--- config.mk ---
export PLATFORM = asap7
export DESIGN_NAME = reduce_gate_serial_v
export DESIGN_NICKNAME = d
export VERILOG_FILES = /design/src/rtl/reduce_gate_serial_v.sv
export SDC_FILE = /design/constraint.sdc
export NUM_CORES = 1
export LEC_CHECK = 0
export BUFFER_PORTS_ARGS = -buffer_cell BUFx2_ASAP7_75t_R
export CORE_ASPECT_RATIO = 0.9
export CORE_MARGIN = 1
export CORE_UTILIZATION = 35
export CORNER = TC
export CTS_CLUSTER_DIAMETER = 25
export DETAILED_ROUTE_END_ITERATION = 10
export PLACE_DENSITY = 0.66
export SLEW_MARGIN = 20
export SYNTH_ARGS = -nofsm -noshare
export SYNTH_HDL_FRONTEND = slang
export SYNTH_SLANG_ARGS = --single-unit
--- constraint.sdc ---
# times in ps, capacitances in fF
create_clock -name i_clk -period 510 [get_ports i_clk]
set_input_delay 76.5 -clock i_clk [delete_from_list [all_inputs] [get_ports i_clk]]
set_output_delay 76.5 -clock i_clk [all_outputs]
set_load 1 [all_outputs]
--- src/rtl/reduce_gate_serial_v.sv ---
// Serial gate-reduction unit: folds a WIDTH-bit vector into one bit using a
// run-time selected AND/NAND/OR/NOR/XOR/XNOR, consuming CHUNK bits per clock.
module reduce_gate_serial_v #(
   parameter int unsigned WIDTH = 16,
   parameter int unsigned CHUNK = 4
) (
   input  logic             i_clk,
   input  logic             i_rst_n,
   input  logic             i_start,
   input  logic             i_abort,
   input  logic [2:0]       i_op,
   input  logic [WIDTH-1:0] i_data,
   output logic             o_busy,
   output logic             o_done,
   output logic             o_f,
   output logic             o_err
);

   localparam int unsigned N  = WIDTH / CHUNK;
   localparam int unsigned CW = $clog2(N) + 1;
   localparam logic [CW-1:0] LAST_CNT = CW'(N - 1);

   typedef enum logic [1:0] {
      ST_IDLE = 2'd0,
      ST_RUN  = 2'd1,
      ST_DONE = 2'd2
   } state_t;

   state_t           state_q, state_d;
   logic [WIDTH-1:0] shreg_q, shreg_d;
   logic [2:0]       op_q, op_d;
   logic             acc_q, acc_d;
   logic [CW-1:0]    cnt_q, cnt_d;
   logic             done_q, done_d;
   logic             f_q, f_d;
   logic             err_q, err_d;

   logic [CHUNK-1:0] chunk;
   logic             acc_next;
   logic             op_reserved;

   // Fold the current low chunk into the accumulator for the captured op family.
   always_comb begin
      chunk       = shreg_q[CHUNK-1:0];
      op_reserved = (op_q[2:1] == 2'b11);
      acc_next    = acc_q;
      case (op_q[2:1])
         2'b00:   acc_next = acc_q & (&chunk);
         2'b01:   acc_next = acc_q | (|chunk);
         2'b10:   acc_next = acc_q ^ (^chunk);
         default: acc_next = acc_q;
      endcase
   end

   // Next-state and datapath update for the IDLE/RUN/DONE handshake.
   always_comb begin
      state_d = state_q;
      shreg_d = shreg_q;
      op_d    = op_q;
      acc_d   = acc_q;
      cnt_d   = cnt_q;
      done_d  = 1'b0;
      f_d     = f_q;
      err_d   = err_q;

      case (state_q)
         ST_IDLE: begin
            if (i_start) begin
               shreg_d = i_data;
               op_d    = i_op;
               acc_d   = (i_op[2:1] == 2'b00);
               cnt_d   = '0;
               state_d = ST_RUN;
            end
         end
         ST_RUN: begin
            if (i_abort) begin
               state_d = ST_IDLE;
            end else begin
               acc_d   = acc_next;
               shreg_d = shreg_q >> CHUNK;
               cnt_d   = cnt_q + CW'(1);
               if (cnt_q == LAST_CNT) begin
                  state_d = ST_DONE;
                  done_d  = 1'b1;
                  f_d     = op_reserved ? 1'b0 : (acc_next ^ op_q[0]);
                  err_d   = op_reserved;
               end
            end
         end
         ST_DONE: begin
            state_d = ST_IDLE;
         end
         default: begin
            state_d = ST_IDLE;
         end
      endcase
   end

   // State register with synchronous active-low reset.
   always_ff @(posedge i_clk) begin
      if (!i_rst_n) begin
         state_q <= ST_IDLE;
         shreg_q <= '0;
         op_q    <= '0;
         acc_q   <= 1'b0;
         cnt_q   <= '0;
         done_q  <= 1'b0;
         f_q     <= 1'b0;
         err_q   <= 1'b0;
      end else begin
         state_q <= state_d;
         shreg_q <= shreg_d;
         op_q    <= op_d;
         acc_q   <= acc_d;
         cnt_q   <= cnt_d;
         done_q  <= done_d;
         f_q     <= f_d;
         err_q   <= err_d;
      end
   end

   assign o_busy = (state_q != ST_IDLE);
   assign o_done = done_q;
   assign o_f    = f_q;
   assign o_err  = err_q;

endmodule

==> results.sh, run 1 <==
export IMPL_status="complete, no violations"
export IMPL_grt_overflow_total=0
export IMPL_final_nets=216
export IMPL_drt_iter0_markers=26
export IMPL_rsz0062_at_grt="false"
export IMPL_hold_depth=3
export IMPL_numClockSinks=28
export IMPL_max_stage_delay_ps=102
export IMPL_holdWs_ps=50.9
export IMPL_grt_pass1_wl_um=576
export IMPL_antenna_cells=0
export IMPL_dieArea_sq_um=97.8
export IMPL_synth_top_cell_area_share=0.375
export IMPL_pin_count=27
export IMPL_die_h_um=9.48
export IMPL_rows=27
export IMPL_cts_resized=0
export IMPL_p_leak_nw=19.5
export IMPL_yosysSeqAreaShare=0.375
export IMPL_critPathKind="reg -> reg"
export IMPL_path_delay_family="compound AO/OA/AOI/OAI gates"
export IMPL_drc_errors=0
export IMPL_yosysWarnings=1
export IMPL_dp_hpwl_um=261
export IMPL_synth_area_leaders="DFFHQNx1 (38%), OA211x2 (9.6%), NAND2x1 (6.8%)"
export IMPL_core_sq_um=60.2
export IMPL_p_sw_mw=0.0395
export IMPL_grt_max_degree=30
export IMPL_slowest_stage="DFFHQNx1"
export IMPL_synthCells=170
export IMPL_area_growth_pct=14.4
export IMPL_setup_tns_ps=0
export IMPL_fin_crit_ps=307
export IMPL_finalPower_mw=0.134
export IMPL_drive_gt1_frac=0.391
export IMPL_syn_num_nets=193
export IMPL_root_buffer="BUFx2"
export IMPL_avgSynthCellArea_sq_um=0.128
export IMPL_port_buffers=26
export IMPL_combinationalPowerShare=0.237
export IMPL_cp_depth=4
export IMPL_grt_pass1_vias=1408
export IMPL_hold_violations=0
export IMPL_grt_use_total=0.0453
export IMPL_slew_viol_final=0
export IMPL_crit_chain="OAI21x1, BUFx3, NAND2x1, OA211x2"
export IMPL_power_density_mw_per_mm2=5370
export IMPL_crit_path_start_kind="flip-flop"
export IMPL_drt_wl_total_um=353
export IMPL_firstDrtPassIters=2
export IMPL_required_ps=552
export IMPL_yosysUniqueCellTypes=32
export IMPL_cts_setup_buffers=0
export IMPL_fin_crit_sh=0.601
export IMPL_synth_top_area_cell="DFFHQNx1"
export IMPL_clockBufferDepth=2
export IMPL_yosys_register_bits=28
export IMPL_syn_area_sq_um=21.8
export IMPL_setup_violations=0
export IMPL_internal_power_mw=0.0942
export IMPL_slew_headroom=0.484
export IMPL_max_cap_violations=0
export IMPL_gp_congestion=0.523
export IMPL_ant_nets=0
export IMPL_synth_most_common_cell="DFFHQNx1"
export IMPL_timing_fmax_ghz=3.26
export IMPL_critical_path_peak_fanout=22
export IMPL_ff2ff_path_depth=4
export IMPL_wl_per_cell_um=1.43
export IMPL_swShare=0.295
export IMPL_m3WireLength_um=151
export IMPL_hp_class="in -> reg"
export IMPL_irDropWorstVdd_mv=1.19
export IMPL_power_frac_clock=0.202
export IMPL_worst_setup_path_end_kind="flip-flop"
export IMPL_wl_m4_um=24
export IMPL_worstMarginPinSlew_ps=165
export IMPL_path_buf_inv=1
export IMPL_hold_buffers=0
export IMPL_htreeDepth=1
export IMPL_numCtsBuffers=3
export IMPL_worstPathArrival_ps=349
export IMPL_dieWidth_um=10.3
export IMPL_routedLengthm2_um=164
export IMPL_seqPwrFrac=0.561
export IMPL_vias=1450
export IMPL_cts_tree="done"
export IMPL_synthFlopType="DFFHQNx1"
export IMPL_synth_common_cells="DFFHQNx1 (28), OA211x2 (18), INVx1 (17), NAND2x1 (17), AO21x1 (15)"
export IMPL_viasPerCell=5.89
export IMPL_start_util=0.361
export IMPL_clk_pin_slew_ps=49
export IMPL_clk_latency_ps=53
export IMPL_finClkSkew_ps=5.77
export IMPL_synthArstFlopShare=0
==> power by group through the flow <==
stage	Combinational, mW	Sequential, mW	Clock [mW]
after floorplan	0.0271	0.0775	0
after CTS	0.0318	0.0750	0.0277
final	0.0317	0.0750	0.0270
after global routing	0.0334	0.0753	0.0292
after detailed placement	0.0317	0.0780	0
after global placement	0.0316	0.0780	0
==> cells in the final DEF, fill, tap and decap left out <==
master,count
AND2x2,10
AND3x1,7
AND4x1,3
AND4x2,2
AND5x1,1
AND5x2,1
AO21x1,15
AO221x2,1
AO22x1,4
AOI21x1,1
BUFx2,29
BUFx3,1
DFFHQNx1,28
INVx1,17
INVx2,1
INVx3,1
NAND2x1,17
NAND2x2,1
NOR2x1,11
NOR2x2,1
NOR3x1,1
OA211x2,18
OA21x2,3
OA31x2,1
OAI21x1,2
OR2x2,3
OR3x1,3
OR4x1,4
XNOR2x1,2
XNOR2x2,1
XOR2x1,1
XOR2x2,1
==> routing by layer <==
layer | global-route usage | part of all wire | vias up
M5 | 0.0141 | 0.034 | 0
M2 | 0.105 | 0.46 | 758
M6 | 0 | 0 | 0
M3 | 0.0817 | 0.43 | 52
M7 | 0 | 0 | -
M1 | - | - | 627
M4 | 0.0206 | 0.068 | 13
==> logic make-up (layout without fill, tap and decap cells) <==
group           Yosys count  after routing  share of synthesized area
compound gates           45             45                      0.228
xor+xnor                  5              5                     0.0388
simple gates             65             65                      0.288
buf+inv                  27             49                     0.0697
flops                    28             28                      0.375
==> worst register-to-register path, stage by stage, from the launching register on <==
cell and delay, ps:
DFFHQNx1 102, OAI21x1 89, BUFx3 61, NAND2x1 17, OA211x2 28
==> registers in the layout (all words and copies together) (netlist names) <==
| register | cells |
|---|---|
| op_q | 3 |
| shreg_q | 16 |
| state_q | 2 |
| o_f | 1 |
| cnt_q | 3 |
| o_err | 1 |
| o_done | 1 |
| acc_q | 1 |
==> final cells by class <==
class,count,area (sq um)
Clock inverter,1,0.0729
Sequential cell,28,8.16
Clock buffer,3,0.219
Timing Repair Buffer,27,1.98
Inverter,18,0.802
Multi-Input combinational cell,115,12.1
Tap cell,54,1.57
Fill cell,332,35.3
==> worst paths after layout <==
| path | from | end | slack [ps] |
|---|---|---|---|
| setup / recovery | state_q[1] | shreg_q[10] | 203 |
| setup reg to reg | state_q[1] | shreg_q[10] | 203 |
| hold / removal | i_data[15] | shreg_q[15] | 51 |
| hold reg to reg | o_err | o_err | 75 |
==> per-stage QoR <==
| step | area (sq um) | utilization | worst slack (ps) | instances |
|---|---|---|---|---|
| global placement | 24.6 | 0.409 | 206 | 242 |
| global route | 24.9 | 0.413 | 191 | 246 |
| CTS | 24.9 | 0.413 | 205 | 246 |
| floorplan | 21.8 | - | 273 | 170 |
| detailed placement | 24.6 | 0.409 | 203 | 242 |
| finish | 24.9 | 0.413 | 203 | 246 |
(Power assumes the default switching activity.)
==> inputs of run 2 (changes only) <==
--- a/config.mk
+++ b/config.mk
@@ -12,7 +12,7 @@
 export CORNER = TC
 export CTS_CLUSTER_DIAMETER = 25
 export DETAILED_ROUTE_END_ITERATION = 10
-export PLACE_DENSITY = 0.66
+export PLACE_DENSITY = 0.68
 export SLEW_MARGIN = 20
 export SYNTH_ARGS = -nofsm -noshare
 export SYNTH_HDL_FRONTEND = slang
==> constraint.sdc (replaced) <==
# times in ps, capacitances in fF
create_clock -name i_clk -period 280 [get_ports i_clk]
set_input_delay 42 -clock i_clk [delete_from_list [all_inputs] [get_ports i_clk]]
set_output_delay 42 -clock i_clk [all_outputs]
set_load 1 [all_outputs]
==> results.sh, run 2 (same netlist as run 1, synthesis figures left out) <==
export IMPL_status="complete, no violations"
export IMPL_numClockSinks=28
export IMPL_critical_path_peak_fanout=6
export IMPL_fillers=318
export IMPL_path_buf_inv=2
export IMPL_grt_overflow_total=0
export IMPL_critPathKind="reg -> out"
export IMPL_ant_nets=0
export IMPL_vias=1434
export IMPL_max_cap_violations=0
export IMPL_crit_path_start_kind="flip-flop"
export IMPL_largest_register_ff_count=16
export IMPL_fin_crit_ps=266
export IMPL_final_util=0.418
export IMPL_dp_hpwl_um=271
export IMPL_antenna_cells=0
export IMPL_fin_crit_sh=0.951
export IMPL_crit_chain="BUFx3, NAND2x1, BUFx2"
export IMPL_mostFrequentLayoutCell="BUFx2"
export IMPL_finClkSkew_ps=5.23
export IMPL_swShare=0.287
export IMPL_die_h_um=9.48
export IMPL_dieWidth_um=10.3
export IMPL_combinationalPowerShare=0.235
export IMPL_slowest_stage="DFFHQNx1"
export IMPL_clockBufferDepth=2
export IMPL_drt_wl_total_um=353
export IMPL_gp_congestion=0.530
export IMPL_mostFrequentLayoutCells="BUFx2 (29), DFFHQNx1 (28), OA211x2 (18)"
export IMPL_multi_input_area_sq_um=12.1
export IMPL_dieArea_sq_um=97.8
export IMPL_worstMarginPinSlew_ps=104
export IMPL_cts_setup_buffers=0
export IMPL_wl_per_cell_um=1.42
export IMPL_pin_count=27
export IMPL_setup_tns_ps=0
export IMPL_root_buffer="BUFx2"
export IMPL_final_nets=218
export IMPL_worstPathArrival_ps=224
export IMPL_clk_latency_ps=53
export IMPL_cts_tree="done"
export IMPL_top_regs="shreg_q: 16 flops, cnt_q: 3 flops, op_q: 3 flops"
export IMPL_htreeDepth=1
export IMPL_clk_pin_slew_ps=46
export IMPL_slew_viol_final=0
export IMPL_worst_setup_path_end_kind="output pin"
export IMPL_hp_class="in -> reg"
export IMPL_power_density_mw_per_mm2=9850
export IMPL_p_leak_nw=20.0
export IMPL_grt_use_total=0.0468
export IMPL_drc_errors=0
export IMPL_port_buffers=26
export IMPL_grt_pass1_vias=1407
export IMPL_irDropWorstVdd_mv=2.18
export IMPL_grt_pass1_wl_um=600
export IMPL_regMostFlops="shreg_q"
export IMPL_area_growth_pct=15.7
export IMPL_p_sw_mw=0.0713
export IMPL_rsz0062_at_grt="false"
export IMPL_setup_violations=0
export IMPL_hold_buffers=0
export IMPL_slew_headroom=0.675
export IMPL_power_frac_clock=0.215
export IMPL_timing_fmax_ghz=3.75
export IMPL_firstDrtPassIters=4
export IMPL_drive_gt1_frac=0.397
export IMPL_seqPwrFrac=0.550
export IMPL_max_stage_delay_ps=84
export IMPL_required_ps=238
export IMPL_grt_max_degree=32
export IMPL_path_delay_family="flip-flops"
export IMPL_hold_violations=0
export IMPL_seq_area_sq_um=8.16
export IMPL_internal_power_mw=0.177
export IMPL_drt_iter0_markers=39
export IMPL_numCtsBuffers=3
export IMPL_core_sq_um=60.2
export IMPL_viasPerCell=5.78
export IMPL_rows=27
export IMPL_cts_resized=0
export IMPL_start_util=0.361
run 2: worst paths after layout:
kind / slack, ps / cells past startpoint / endpoint / from
worst max register to register: 27 / 5 / o_f / state_q[0]
worst max-delay path: 14 / 3 / o_busy / state_q[1]
worst min-delay path: 11 / 2 / o_done / i_rst_n
worst min register to register: 75 / 2 / o_err / o_err
run 2: power groups by stage:
| stage | combinational (mW) | clock [mW] | sequential [mW] |
|---|---|---|---|
| floorplan | 0.0493 | 0 | 0.141 |
| global placement | 0.0584 | 0 | 0.142 |
| detailed placement | 0.0585 | 0 | 0.142 |
| CTS | 0.0587 | 0.0537 | 0.137 |
| global route | 0.0615 | 0.0569 | 0.137 |
| finish | 0.0583 | 0.0532 | 0.137 |
run 2: through the flow:
stage	hold slack [ps]	setup WS, ps	power, mW	instance area, sq um	cells
3_5_place_dp	75.5	32.9	0.200	24.8	244
2_1_floorplan	65.6	42.6	0.190	21.8	170
6_report	10.6	13.7	0.248	25.2	248
5_1_grt	8.49	4.55	0.256	25.2	248
4_1_cts	9.89	12.7	0.249	25.2	248
3_3_place_gp	75.7	36.6	0.200	24.8	244
run 2: final cells by class:
type | instances | share of cell area
clock buffers | 4 | 0.0133
inverters | 18 | 0.0318
multi-input cells | 115 | 0.480
flip-flops and latches | 28 | 0.324
well taps | 54 | 0.0625
repair buffers | 29 | 0.0880
run 2: layer usage:
layer / GRT usage / wire [um] / up-vias
M3: 0.0925 / 158 / 59
M1: - / - / 631
M7: 0 / 0 / -
M2: 0.0996 / 156 / 732
M4: 0.0218 / 25 / 12
M5: 0.0137 / 12 / 0
M6: 0 / 0 / 0
==> inputs of run 3 (changes only) <==
--- a/config.mk
+++ b/config.mk
@@ -8,11 +8,11 @@
 export BUFFER_PORTS_ARGS = -buffer_cell BUFx2_ASAP7_75t_R
 export CORE_ASPECT_RATIO = 0.9
 export CORE_MARGIN = 1
-export CORE_UTILIZATION = 35
+export CORE_UTILIZATION = 50
 export CORNER = TC
 export CTS_CLUSTER_DIAMETER = 25
 export DETAILED_ROUTE_END_ITERATION = 10
-export PLACE_DENSITY = 0.68
+export PLACE_DENSITY = 0.87
 export SLEW_MARGIN = 20
 export SYNTH_ARGS = -nofsm -noshare
 export SYNTH_HDL_FRONTEND = slang
==> results.sh, run 3 (same netlist as run 1, synthesis figures left out) <==
export IMPL_status="complete, no violations"
export IMPL_r2r_setup_slack_ps=32
export IMPL_rows=22
export IMPL_drt_wl_total_um=347
export IMPL_ant_nets=0
export IMPL_drive_gt1_frac=0.391
export IMPL_m3WireLength_um=166
export IMPL_vias=1523
export IMPL_final_nets=217
export IMPL_swShare=0.287
export IMPL_power_frac_clock=0.184
export IMPL_r2r_start="state_q[0]"
export IMPL_cts_setup_buffers=0
export IMPL_critPathKind="reg -> reg"
export IMPL_finClkSkew_ps=5.00
export IMPL_dieArea_sq_um=74.0
export IMPL_dieWidth_um=8.96
export IMPL_required_ps=324
export IMPL_regMostFlops="shreg_q"
export IMPL_core_sq_um=41.1
export IMPL_clk_pin_slew_ps=44
export IMPL_mostFrequentLayoutCells="BUFx2 (29), DFFHQNx1 (28), OA211x2 (18)"
export IMPL_setup_violations=0
export IMPL_drc_errors=0
export IMPL_slew_viol_final=0
export IMPL_critical_path_peak_fanout=8
export IMPL_hold_depth=3
export IMPL_worst_setup_path_end_kind="flip-flop"
export IMPL_drt_iter0_markers=22
export IMPL_routedLengthm2_um=137
export IMPL_p_sw_mw=0.0684
export IMPL_htreeDepth=1
export IMPL_port_buffers=26
export IMPL_gp_congestion=0.494
export IMPL_layout_cells_non_filler=236
export IMPL_timing_fmax_ghz=4.04
export IMPL_grt_use_total=0.0631
export IMPL_internal_power_mw=0.170
export IMPL_dpl_cell_area_sq_um=24.5
export IMPL_wl_per_cell_um=1.47
export IMPL_finalWorstSetupSlack_ps=32.4
export IMPL_clockBufferDepth=2
export IMPL_crit_path_start_kind="flip-flop"
export IMPL_fin_crit_sh=0.884
export IMPL_worstMarginPinSlew_ps=106
export IMPL_dp_cells=233
export IMPL_setup_tns_ps=0
export IMPL_power_density_mw_per_mm2=9670
export IMPL_ff2ff_path_depth=5
export IMPL_area_growth_pct=13.4
export IMPL_root_buffer="BUFx2"
export IMPL_wl_m4_um=28
export IMPL_grt_max_degree=36
export IMPL_hold_start="i_data[15]"
export IMPL_top_regs="shreg_q: 16 flops, cnt_q: 3 flops, op_q: 3 flops"
export IMPL_seqPwrFrac=0.572
export IMPL_viasPerCell=6.45
export IMPL_start_util=0.530
export IMPL_antenna_cells=0
export IMPL_p_leak_nw=19.8
export IMPL_fin_crit_ps=248
export IMPL_numClockSinks=28
export IMPL_die_h_um=8.26
export IMPL_dp_hpwl_um=260
export IMPL_irDropWorstVdd_mv=2.82
export IMPL_hold_buffers=0
export IMPL_cts_resized=0
export IMPL_rsz0062_at_grt="false"
export IMPL_r2r_end="o_f"
export IMPL_firstDrtPassIters=2
export IMPL_combinationalPowerShare=0.244
export IMPL_dp_slack_ps=33.2
export IMPL_largest_register_ff_count=16
export IMPL_mostFrequentLayoutCell="BUFx2"
export IMPL_max_cap_violations=0
export IMPL_hp_class="in -> reg"
export IMPL_pin_count=27
export IMPL_holdPathEnd="shreg_q[15]"
export IMPL_clk_latency_ps=51
export IMPL_hold_violations=0
export IMPL_grt_overflow_total=0
export IMPL_cts_tree="done"
export IMPL_worstPathArrival_ps=292
export IMPL_final_area_sq_um=24.7
export IMPL_numCtsBuffers=3
export IMPL_grt_pass1_wl_um=608
export IMPL_holdWs_ps=18.9
export IMPL_slew_headroom=0.669
export IMPL_grt_pass1_vias=1485
## run 3: layout make-up
class / instances / area [sq um]
flip-flops and latches: 28 / 8.16
inverters: 18 / 0.802
repair buffers: 28 / 2.13
well taps: 44 / 1.28
fillers: 218 / 16.4
multi-input cells: 115 / 12.1
clock buffers: 3 / 0.219
## run 3: stage by stage
stage                     power (mW)  utilization
after floorplan                0.190            -
after detailed placement       0.200        0.596
after CTS                      0.239        0.601
after global placement         0.199        0.596
after global routing           0.246        0.601
final                          0.239        0.601
## run 3: critical path, stage by stage, from the launching register on
cell and delay [ps]:
DFFHQNx1 77, INVx2 31, AND5x2 49, AND4x1 35, OA31x2 28, AO221x2 20
## run 3: routing by layer
metal,share of wire,track usage
M7,0,0
M6,0,0
M5,0.043,0.0236
M4,0.081,0.0245
M3,0.48,0.122
M2,0.39,0.138
## run 3: power groups by stage
stage / clock network [mW] / registers, mW / logic (mW)
2_1_floorplan: 0 / 0.141 / 0.0493
3_3_place_gp: 0 / 0.142 / 0.0575
3_5_place_dp: 0 / 0.142 / 0.0580
4_1_cts: 0.0447 / 0.137 / 0.0582
5_1_grt: 0.0471 / 0.137 / 0.0613
6_report: 0.0439 / 0.137 / 0.0581
## run 3: worst max-delay path by stage
| stage | startpoint | to | slack, ps | depth (start not counted) |
|---|---|---|---|---|
| detailed placement | state_q[0] | o_f | 33 | 5 |
| floorplan | state_q[0] | o_f | 43 | 5 |
| finish | state_q[0] | o_f | 32 | 5 |
| CTS | state_q[0] | o_f | 33 | 5 |
| global route | state_q[0] | shreg_q[2] | 26 | 5 |
| global placement | state_q[0] | o_f | 37 | 5 |
